File: config.mk
export PLATFORM = asap7
export DESIGN_NAME = pipe_stage
export DESIGN_NICKNAME = d
export VERILOG_FILES = /design/src/rtl/pipe_stage.sv
export SDC_FILE = /design/constraint.sdc
export NUM_CORES = 1
export LEC_CHECK = 0
export ABC_AREA = 1
export BUFFER_PORTS_ARGS = -buffer_cell BUFx2_ASAP7_75t_R
export CORE_UTILIZATION = 50
export CORNER = TC
export CTS_BUF_LIST = BUFx2_ASAP7_75t_R BUFx4_ASAP7_75t_R BUFx8_ASAP7_75t_R
export DETAILED_ROUTE_END_ITERATION = 16
export GPL_ROUTABILITY_DRIVEN = 0
export PLACE_DENSITY = 0.76
export SLEW_MARGIN = 15
export SYNTH_ARGS = -nofsm -noshare
export SYNTH_HDL_FRONTEND = slang
export SYNTH_SLANG_ARGS = --single-unit
File: constraint.sdc
# times in ps, capacitances in fF
create_clock -name clk -period 240 [get_ports clk]
set_input_delay 12 -clock clk [delete_from_list [all_inputs] [get_ports clk]]
set_output_delay 12 -clock clk [all_outputs]
set_load 2 [all_outputs]
File: src/rtl/pipe_stage.sv
// pipe_stage: single-entry-plus-skid pipeline register with valid/ready
// handshaking on both sides. The main register drives out_data and the skid
// register catches the beat accepted while the downstream stalls. This lets
// in_ready come straight from a flop without losing throughput.
//
// Optional feature: define PIPE_STAGE_FLUSH_EN to make the flush input
// discard every held beat. Without the macro, flush is ignored and no flush
// logic is built.
module pipe_stage #(
  parameter int               WIDTH     = 32,
  parameter logic [WIDTH-1:0] RESET_VAL = '0
) (
  input  logic             clk,
  input  logic             clr,
  input  logic             in_valid,
  output logic             in_ready,
  input  logic [WIDTH-1:0] in_data,
  output logic             out_valid,
  input  logic             out_ready,
  output logic [WIDTH-1:0] out_data,
  input  logic             flush,
  output logic [1:0]       occ
);

  // Occupancy states: nothing held, main only, main plus skid.
  typedef enum logic [1:0] {
    ST_EMPTY = 2'd0,
    ST_ONE   = 2'd1,
    ST_TWO   = 2'd2
  } state_t;

  state_t           state_r;
  state_t           state_s;
  logic [WIDTH-1:0] main_r;
  logic [WIDTH-1:0] main_s;
  logic [WIDTH-1:0] skid_r;
  logic [WIDTH-1:0] skid_s;
  logic             in_ready_r;
  logic             in_ready_s;
  logic             out_valid_r;
  logic             out_valid_s;
  logic [1:0]       occ_r;
  logic [1:0]       occ_s;

  logic             in_fire_s;
  logic             out_fire_s;

`ifndef PIPE_STAGE_FLUSH_EN
  // The flush pin stays on the port list so both builds share one footprint.
  logic             unused_flush;
  assign unused_flush = flush;
`endif

  // Handshakes use the registered flags, which mirror the current state.
  assign in_fire_s  = in_valid & in_ready_r;
  assign out_fire_s = out_valid_r & out_ready;

  // Next-state, storage update and next registered outputs.
  always_comb begin
    state_s     = state_r;
    main_s      = main_r;
    skid_s      = skid_r;
    in_ready_s  = 1'b1;
    out_valid_s = 1'b0;
    occ_s       = 2'd0;

    case (state_r)
      ST_EMPTY: begin
        if (in_fire_s) begin
          state_s = ST_ONE;
          main_s  = in_data;
        end else begin
          state_s = ST_EMPTY;
        end
      end
      ST_ONE: begin
        if (in_fire_s && out_fire_s) begin
          state_s = ST_ONE;
          main_s  = in_data;
        end else if (out_fire_s) begin
          // Main keeps the delivered value so out_data holds it while empty.
          state_s = ST_EMPTY;
        end else if (in_fire_s) begin
          state_s = ST_TWO;
          skid_s  = in_data;
        end else begin
          state_s = ST_ONE;
        end
      end
      ST_TWO: begin
        if (out_fire_s) begin
          state_s = ST_ONE;
          main_s  = skid_r;
        end else begin
          state_s = ST_TWO;
        end
      end
      default: begin
        state_s = ST_EMPTY;
        main_s  = RESET_VAL;
        skid_s  = RESET_VAL;
      end
    endcase

`ifdef PIPE_STAGE_FLUSH_EN
    // Flush drops held beats and any beat taken in the same cycle.
    if (flush) begin
      state_s = ST_EMPTY;
      main_s  = RESET_VAL;
      skid_s  = RESET_VAL;
    end else begin
      state_s = state_s;
    end
`endif

    case (state_s)
      ST_EMPTY: begin
        in_ready_s  = 1'b1;
        out_valid_s = 1'b0;
        occ_s       = 2'd0;
      end
      ST_ONE: begin
        in_ready_s  = 1'b1;
        out_valid_s = 1'b1;
        occ_s       = 2'd1;
      end
      ST_TWO: begin
        in_ready_s  = 1'b0;
        out_valid_s = 1'b1;
        occ_s       = 2'd2;
      end
      default: begin
        in_ready_s  = 1'b1;
        out_valid_s = 1'b0;
        occ_s       = 2'd0;
      end
    endcase
  end

  // State, storage and output flags; clr wins over every transfer and flush.
  always_ff @(posedge clk) begin
    if (clr) begin
      state_r     <= ST_EMPTY;
      main_r      <= RESET_VAL;
      skid_r      <= RESET_VAL;
      in_ready_r  <= 1'b1;
      out_valid_r <= 1'b0;
      occ_r       <= 2'd0;
    end else begin
      state_r     <= state_s;
      main_r      <= main_s;
      skid_r      <= skid_s;
      in_ready_r  <= in_ready_s;
      out_valid_r <= out_valid_s;
      occ_r       <= occ_s;
    end
  end

  assign in_ready  = in_ready_r;
  assign out_valid = out_valid_r;
  assign out_data  = main_r;
  assign occ       = occ_r;

endmodule

==> results of run 1 <==
-- worst paths after layout --
check / from / to / slack [ps]
setup / recovery: state_r[1] / skid_r[25] / -1
hold / removal: in_data[30] / skid_r[30] / 6
setup reg to reg: state_r[1] / skid_r[25] / -1
hold reg to reg: out_data[5] / out_data[5] / 67
-- power groups by stage --
stage / clock network (mW) / registers, mW / logic (mW)
final: 0.191 / 0.438 / 0.398
after global routing: 0.204 / 0.441 / 0.417
after CTS: 0.194 / 0.439 / 0.392
after detailed placement: 0 / 0.454 / 0.376
after global placement: 0 / 0.453 / 0.372
after floorplan: 0 / 0.451 / 0.326
-- state kept, by name, indices dropped and copies added, names as in the netlist --
register   flops
skid_r        32
out_valid      1
out_data      32
state_r        2
in_ready       1
occ            2
-- cells in the mapped netlist --
master	number	area share (%)
INVx1	73	5.7
AND2x2	70	11
DFFHQNx1	70	36
OAI21x1	66	14
NOR2x1	40	6.2
NOR2x2	34	8.8
AO21x1	32	5.0
AND2x4	28	7.2
BUFx2	18	2.3
BUFx6f	7	1.8
AOI21x1	3	0.62
NAND2x2	3	0.78
NAND2x1	2	0.31
BUFx3	1	0.16
INVx2	1	0.10
INVx4	1	0.16
OA21x2	1	0.18
-- cell usage in the layout (no fill, tap or decap), types with 2 or more instances in the layout --
master / netlist / layout
AND2x2: 70 / 69
AND2x4: 28 / 29
AO21x1: 32 / 32
AOI21x1: 3 / 3
BUFx10: 0 / 2
BUFx12f: 0 / 2
BUFx2: 18 / 149
BUFx3: 1 / 7
BUFx6f: 7 / 4
DFFHQNx1: 70 / 69
INVx1: 73 / 73
INVx3: 0 / 2
NAND2x1: 2 / 2
NAND2x2: 3 / 3
NOR2x1: 40 / 40
NOR2x2: 34 / 34
OAI21x1: 66 / 66
-- cell families after synthesis --
| kind of cell | Yosys count |
|---|---|
| AOI/OAI and AO/OA | 102 |
| DFF | 70 |
| and+or+nand+nor | 177 |
| buffers and inverters | 101 |
-- timing repair --
item                                    CTS  global route
pin swaps                                 0             9
hold buffers                             56            10
endpoints found under the setup margin    1            51
resized for setup                         1             7
endpoints found under the hold margin    40            11
setup buffers                             0             2
-- layout make-up --
type	count	area share, %
multi-input combinational	279	43.4
tap	78	3.26
clock buffer	13	1.50
inverter	75	4.80
sequential	70	29.2
clock inverter	3	0.334
timing repair buffer	153	17.5
-- stage by stage --
| step | hold slack, ps | area [sq um] |
|---|---|---|
| 3_5_place_dp | 42.0 | 63.2 |
| 2_1_floorplan | 37.0 | 56.4 |
| 6_report | 5.80 | 69.9 |
| 4_1_cts | 0.159 | 68.6 |
| 5_1_grt | 0.738 | 69.9 |
| 3_3_place_gp | 40.5 | 63.2 |
-- layer usage --
| metal | GRT usage (%) | part of all wire (%) | up-vias |
|---|---|---|---|
| M1 | - | - | 1630 |
| M6 | 0 | 0 | 0 |
| M2 | 15.1 | 39 | 1873 |
| M4 | 2.00 | 5.7 | 55 |
| M3 | 15.0 | 51 | 135 |
| M7 | 0 | 0 | - |
| M5 | 3.19 | 4.6 | 0 |
-- worst register-to-register path: stages, from the launching register on --
cell and delay (ps):
DFFHQNx1 75, BUFx6f 31, AOI21x1 18, NAND2x2 19, BUFx12f 26, AND2x2 46, NOR2x1 11
==> run metrics, run 1 <==
pre-CTS setup slack=between 2 and 2.5 ps; TritonCTS clock tree=built; Slew headroom=between 70% and 80%; area of the mapped netlist=between 50 and 60 sq um; first drt pass iteration count=3; post-synthesis adder-cell area fraction=0%; H-tree levels=3; compound-gate portion of the synthesized area=19.4%; Final setup viols=4; Synth cell types=17; Layout Area Growth over Synthesis=23.9%; starting density of the core=50.6%; largest net degree at the start of global routing=37; Ant. Diodes=0; Yosys reg bits=70; Initial DRC Count=47; critical-path maximum fanout=36; CP bufs+invs=2; Max Root-Sink Buffers=2; RSZ-0062 raised after global routing=true; Combinational Power Share=38.8%; peak supply drop=around 5100 uV; Die W=12.6 um; syn_area_per_cell=about 0.13 sq um; power per cell area=14700 nW/um^2; first-pass GRT wire length=1550 um; share of cells above drive strength 1=a little over 50%; CP delay by family, top=flip-flops; DR DRC count=0; multi-input logic area=~30 sq um; Final min period=241 ps; row count=39; Yosys warnings=1; setup ws final=-1.29 ps; Clock Power Share=between 10% and 20%; Simple-Gate Fraction of Synth Area=~34%; Slew Viols, Final=0; Mapped Cells=450; Worst Path Arrival=just under 300 ps; critical path class=flop to flop; # fillers=~570; Tightest Pin Transition=72.0 ps; GRT Resource Usage Total=7.23%; maximum clock frequency=a little over 4000 MHz; Int Pwr=between 600 and 700 uW; Reg2Reg Depth=6; HPWL after detailed placement=633 um; main combinational cell family by area after synthesis=simple AND/OR/NAND/NOR gates; Final Net Count=about 630; M4 WL=approximately 52 um; Sw Share=33.3%; drt total wl=just over 900 um; CP max stage cell=DFFHQNx1; hold crit path type=input port to flop; critical-path cell list=BUFx6f, AOI21x1, NAND2x2, BUFx12f, AND2x2, NOR2x1; Die H=approximately 13 um; Overall Power=just over 1 mW; CTS clk-pin slew, worst paths=between 30 and 40 ps; Overflow after GRT=0; startpoint types=flop; total number of vias=around 3700; M2 wire length=about 350 um; maxcap violations=0; Core Region=between 100 and 150 sq um; crit-path max cell delay=75 ps; vias per cell=around 5.5; syn nets=~490; Final Util=62.7%; period utilization=101%; failing checks=negative setup slack; XOR/XNOR Fraction of Synth Area=0%; Seq/Total Area, Yosys=a little over a third; Port-buffer cells=71; Skew-Pair Late Insertion Delay=around 65 ps; I/O pin count=73; clock buffer count from CTS=9; TNS Setup=-3.53 ps; number of global-route vias before repair=between 3000 and 4000; M3 wire length=roughly 460 um; Final Hold Viols=0; worst hold path cell count=5; P_sw=about 340 uW; Reg area=20.4 sq um; Die Area=about 160 sq um; Worst Path Required=290 ps; Stages on worst setup path=6; Cells after DPL=slightly below 600; root buf cell=BUFx2; fin cells=about 670; Clock Skew=just under 8 ps; Leak=~59 nW; kind of end point of the critical path=flop; sequential share of power=between 40% and 50%; wire per inst=~1.3 um; outcome=complete, but fails checks; post-route ant nets=0; Num Clock Sinks=70
Note: power is estimated with default switching activity, not from simulation.
==> run 2: changes to the inputs <==
--- a/config.mk
+++ b/config.mk
@@ -13,5 +13,5 @@
 export DETAILED_ROUTE_END_ITERATION = 16
 export GPL_ROUTABILITY_DRIVEN = 0
-export PLACE_DENSITY = 0.76
+export PLACE_DENSITY = 0.72
 export SLEW_MARGIN = 15
 export SYNTH_ARGS = -nofsm -noshare
==> constraint.sdc (replaced) <==
# times in ps, capacitances in fF
create_clock -name clk -period 240 [get_ports clk]
set_input_delay 36 -clock clk [delete_from_list [all_inputs] [get_ports clk]]
set_output_delay 36 -clock clk [all_outputs]
set_load 2 [all_outputs]
==> run 2 against run 1 <==
  * The flow still finishes with violations (negative setup slack)
  * Cell count down 7.3%
  * Register-to-register slack about the same
  * Via count down 2.7%
  * Cell area down 2.4%
  * Sequential power about the same
  * Power up 3.3%
  * Sequential share of layout area up 0.73 points
  * Global-route usage down 0.22 points
  * Critical path type unchanged
  * Critical endpoint is now out_data[9]
  * Largest cell class unchanged
==> run metrics, run 2 (synthesis gave the netlist of run 1 again) <==
outcome=complete, but fails checks; failing checks=negative setup slack; Slew headroom=roughly 83%; drt total wl=around 900 um; Leak=60.0 nW; kind of end point of the critical path=flop; maximum clock frequency=between 4000 and 5000 MHz; Ant. Diodes=0; hold crit path type=input port to flop; Layout Area Growth over Synthesis=20.9%; DR DRC count=0; Skew-Pair Late Insertion Delay=between 60 and 70 ps; commonest cells after routing, fill and taps aside=BUFx2 (88), INVx1 (73), DFFHQNx1 (68); peak supply drop=6810 uV; H-tree levels=3; Max Root-Sink Buffers=2; Worst Path Required=between 200 and 300 ps; maxcap violations=0; CTS clk-pin slew, worst paths=between 30 and 40 ps; setup ws final=-2.55 ps; crit-path max cell delay=between 80 and 90 ps; startpoint types=flop; critical-path cell list=BUFx6f, NOR2x2, AOI21x1, BUFx6f, BUFx24, AND2x4, NOR2x2; Cells after DPL=between 500 and 600; Final setup viols=8; vias per cell=5.78; fin cells=slightly above 600; Overflow after GRT=0; starting density of the core=roughly half; Die H=about 13 um; TNS Setup=-8.91 ps; largest net degree at the start of global routing=a little over 40; power per cell area=~16000 nW/um^2; worst hold path cell count=4; number of global-route vias before repair=3597; RSZ-0062 raised after global routing=true; Port-buffer cells=71; wire per inst=between 1 and 1.5 um; CP bufs+invs=3; Final Net Count=approximately 580; Final Hold Viols=0; hold_ws=7.67 ps; Tightest Pin Transition=55.0 ps; most common cell after layout, fill and taps aside=BUFx2; Clock Skew=about 6.3 ps; TritonCTS clock tree=built; Die Area=159 sq um; post-route ant nets=0; CP delay by family, top=buffers and inverters; GRT Resource Usage Total=~7.0%; Final Util=between 60% and 70%; Reg2Reg Depth=7; first drt pass iteration count=3; first-pass GRT wire length=1500 um; critical-path maximum fanout=6; pre-CTS setup slack=-8.25 ps; HPWL after detailed placement=roughly 620 um; Die W=roughly 13 um; Initial DRC Count=25; I/O pin count=73; period utilization=101%; Worst Path Arrival=between 200 and 300 ps; clock buffer count from CTS=9; total number of vias=between 3000 and 4000; Final min period=around 240 ps; Num Clock Sinks=70; r2r setup slk=-3 ps; row count=39; Slew Viols, Final=0; Stages on worst setup path=7; Core Region=around 110 sq um; share of cells above drive strength 1=a little under half; CP max stage cell=DFFHQNx2; critical path class=flop to flop; root buf cell=BUFx2
run 2: final cells by class:
| type | instances | area (sq um) |
|---|---|---|
| fillers | 601 | 43.2 |
| multi-input cells | 279 | 30.6 |
| flip-flops and latches | 70 | 20.4 |
| repair buffers | 104 | 10.2 |
| inverters | 75 | 3.35 |
| well taps | 78 | 2.27 |
| clock buffers | 13 | 1.15 |
| clock inverters | 3 | 0.219 |
run 2: tightest hold or removal path, stage by stage:
cell	delay [ps]
BUFx2	15
AND2x2	19
OAI21x1	11
NOR2x1	9
run 2: what timing repair did:
action,in CTS,in global routing
gates cloned,0,5
endpoints found under the hold margin,6,5
hold buffers,1,5
pin swaps,2,5
endpoints found under the setup margin,47,58
setup buffers,0,6
resized for setup,5,13
run 2: power breakdown:
| group | total (mW) | internal [mW] | leakage [nW] | switching (mW) |
|---|---|---|---|---|
| combinational | 0.422 | 0.225 | 42.7 | 0.197 |
| sequential | 0.439 | 0.411 | 15.8 | 0.0283 |
| clock | 0.200 | 0.0784 | 1.46 | 0.121 |
| total | 1.06 | 0.715 | 60.0 | 0.346 |
run 2: stage by stage:
step                      power, mW  instance area [sq um]
after floorplan               0.776                   56.4
after global placement        0.831                   63.7
after detailed placement      0.835                   63.7
after CTS                      1.03                   65.4
after global routing           1.10                   68.2
final                          1.06                   68.2
run 2: layer usage:
layer,up-vias,wire length (um),global-route usage (%)
M1,1532,-,-
M2,1874,371,14.6
M3,133,451,14.0
M4,55,57,2.91
M5,0,46,2.85
M6,0,0,0
M7,-,0,0
run 2: path summary, 6_finish.rpt:
path	from	to
worst max-delay path	state_r[1]	out_data[9]
worst min-delay path	in_data[28]	skid_r[28]
worst min register to register	out_data[9]	out_data[9]
worst max register to register	state_r[1]	out_data[9]
==> run 3: changes to the inputs <==
Settings changed: TNS_END_PERCENT set to 10.
==> run 3 against run 2 <==
  * The flow still finishes with violations (negative setup slack)
  * Combinational power decreased by 0.9%
  * Maximum frequency increased by 0.11%
  * Highest routed layer unchanged
  * Hold slack got worse by 0.91 ps
  * Sequential power about the same
  * Sequential cell count unchanged
  * Clock-buffer cell count unchanged
  * Wire length decreased by 1.4%
  * Via count decreased by 0.47%
  * Global-route usage unchanged
  * Cell area decreased by 0.60%
  * Clock skew increased by 0.27 ps
  * Largest power group unchanged
==> run metrics, run 3 (synthesis gave the netlist of run 1 again) <==
outcome=complete, but fails checks; failing checks=negative setup slack; Worst path most repeated cell=NOR2x2; Layout Area Growth over Synthesis=20.2%; Overall Power=around 1.1 mW; maximum clock frequency=roughly 4100 MHz; post-route ant nets=0; largest net degree at the start of global routing=between 40 and 50; setup ws final=-2.28 ps; P_sw=~350 uW; Int Pwr=711 uW; hold_ws=6.76 ps; Final setup viols=8; Stages on worst setup path=7; CP delay by family, top=buffers and inverters; Die H=about 13 um; Ant. Diodes=0; CP bufs+invs=3; hold crit path type=input port to flop; worst hold path cell count=4; Core Region=between 100 and 150 sq um; root buf cell=BUFx2; Clock Power Share=between 10% and 20%; multi-input logic area=roughly 31 sq um; TritonCTS clock tree=built; Slew headroom=between 80% and 90%; Worst Path Arrival=around 300 ps; share of cells above drive strength 1=47.8%; wire per inst=around 1.5 um; Die W=12.6 um; Initial DRC Count=37; Sw Share=around 33%; vias per cell=5.77; Skew-Pair Late Insertion Delay=around 65 ps; first drt pass iteration count=3; critical path class=flop to flop; power per cell area=roughly 16000 nW/um^2; critical-path maximum fanout=20; commonest cells after routing, fill and taps aside=BUFx2 (88), INVx1 (73), DFFHQNx1 (68); CTS clk-pin slew, worst paths=roughly 36 ps; most common cell after layout, fill and taps aside=BUFx2; Die Area=159 sq um; Reg2Reg Depth=7; Final Hold Viols=0; pre-CTS setup slack=-8.25 ps; crit-path max cell delay=around 84 ps; I/O pin count=between 70 and 80; GRT Resource Usage Total=about 7.0%; Reg area=a little over 20 sq um; DR DRC count=0; Worst Path Required=297 ps; total number of vias=between 3000 and 4000; period utilization=101%; H-tree levels=3; # fillers=600; Slew Viols, Final=0; Clock Skew=roughly 6.5 ps; Combinational Power Share=between 30% and 40%; row count=39; critical-path cell list=BUFx6f, NOR2x2, AOI21x1, BUFx3, BUFx16f, AND2x4, NOR2x2; HPWL after detailed placement=619 um; Final min period=about 240 ps; Num Clock Sinks=70; RSZ-0062 raised after global routing=true; maxcap violations=0; startpoint types=flop; number of global-route vias before repair=about 3600; CP max stage cell=DFFHQNx2; TNS Setup=-7.18 ps; Leak=between 50 and 60 nW; Port-buffer cells=71; clock buffer count from CTS=9; drt total wl=approximately 910 um; Final Net Count=~570; Overflow after GRT=0; Max Root-Sink Buffers=2; kind of end point of the critical path=flop; sequential share of power=41.5%; Tightest Pin Transition=approximately 54 ps; peak supply drop=6340 uV; first-pass GRT wire length=around 1500 um; starting density of the core=between 50% and 60%
## run 3: cell count changes in the layout (fill, tap and decap cells not counted), sizes merged
cell,previous run,this run
BUF,117,115
## run 3: power groups by stage
stage / Combinational (mW) / Clock, mW / Sequential [mW]
final: 0.418 / 0.200 / 0.439
after detailed placement: 0.381 / 0 / 0.454
after floorplan: 0.326 / 0 / 0.451
after CTS: 0.386 / 0.205 / 0.438
after global placement: 0.378 / 0 / 0.453
after global routing: 0.436 / 0.215 / 0.442
## run 3: final cells by class
class                      count  area share, %
multi-input combinational    279           45.0
clock buffer                  13           1.70
tap                           78           3.35
inverter                      75           4.95
timing repair buffer         102           14.5
sequential                    70           30.2
clock inverter                 3          0.323
## run 3: per-layer routing
metal / wire length (um) / global-route usage, %
M7: 0 / 0
M6: 0 / 0
M5: 40 / 2.85
M4: 60 / 2.91
M3: 449 / 13.9
M2: 361 / 14.7
## run 3: tightest hold or removal path, stage by stage
cell	delay, ps
BUFx2	15
AND2x2	19
OAI21x1	12
NOR2x1	9
## run 3: worst paths after layout
path          startpoint            to  slack (ps)
max           state_r[1]  out_data[29]          -2
max reg2reg   state_r[1]  out_data[29]          -2
min          in_data[29]    skid_r[29]           7
min reg2reg  out_data[9]   out_data[9]          67
## run 3: what timing repair did
action	4_1_cts	5_1_grt
cloned	0	4
pin swaps	2	4
setup buffers	0	5
hold buffers	1	5
hold endpoints to repair	6	5
gates resized for setup	5	9
endpoints found under the setup margin	47	58
## run 3: through the flow
step           instance area, sq um  cells  utilization, %
2_1_floorplan                  56.4    450               -
3_3_place_gp                   63.7    589            57.2
3_5_place_dp                   63.7    589            57.2
4_1_cts                        65.4    606            58.7
5_1_grt                        67.8    620            60.8
6_report                       67.8    620            60.8
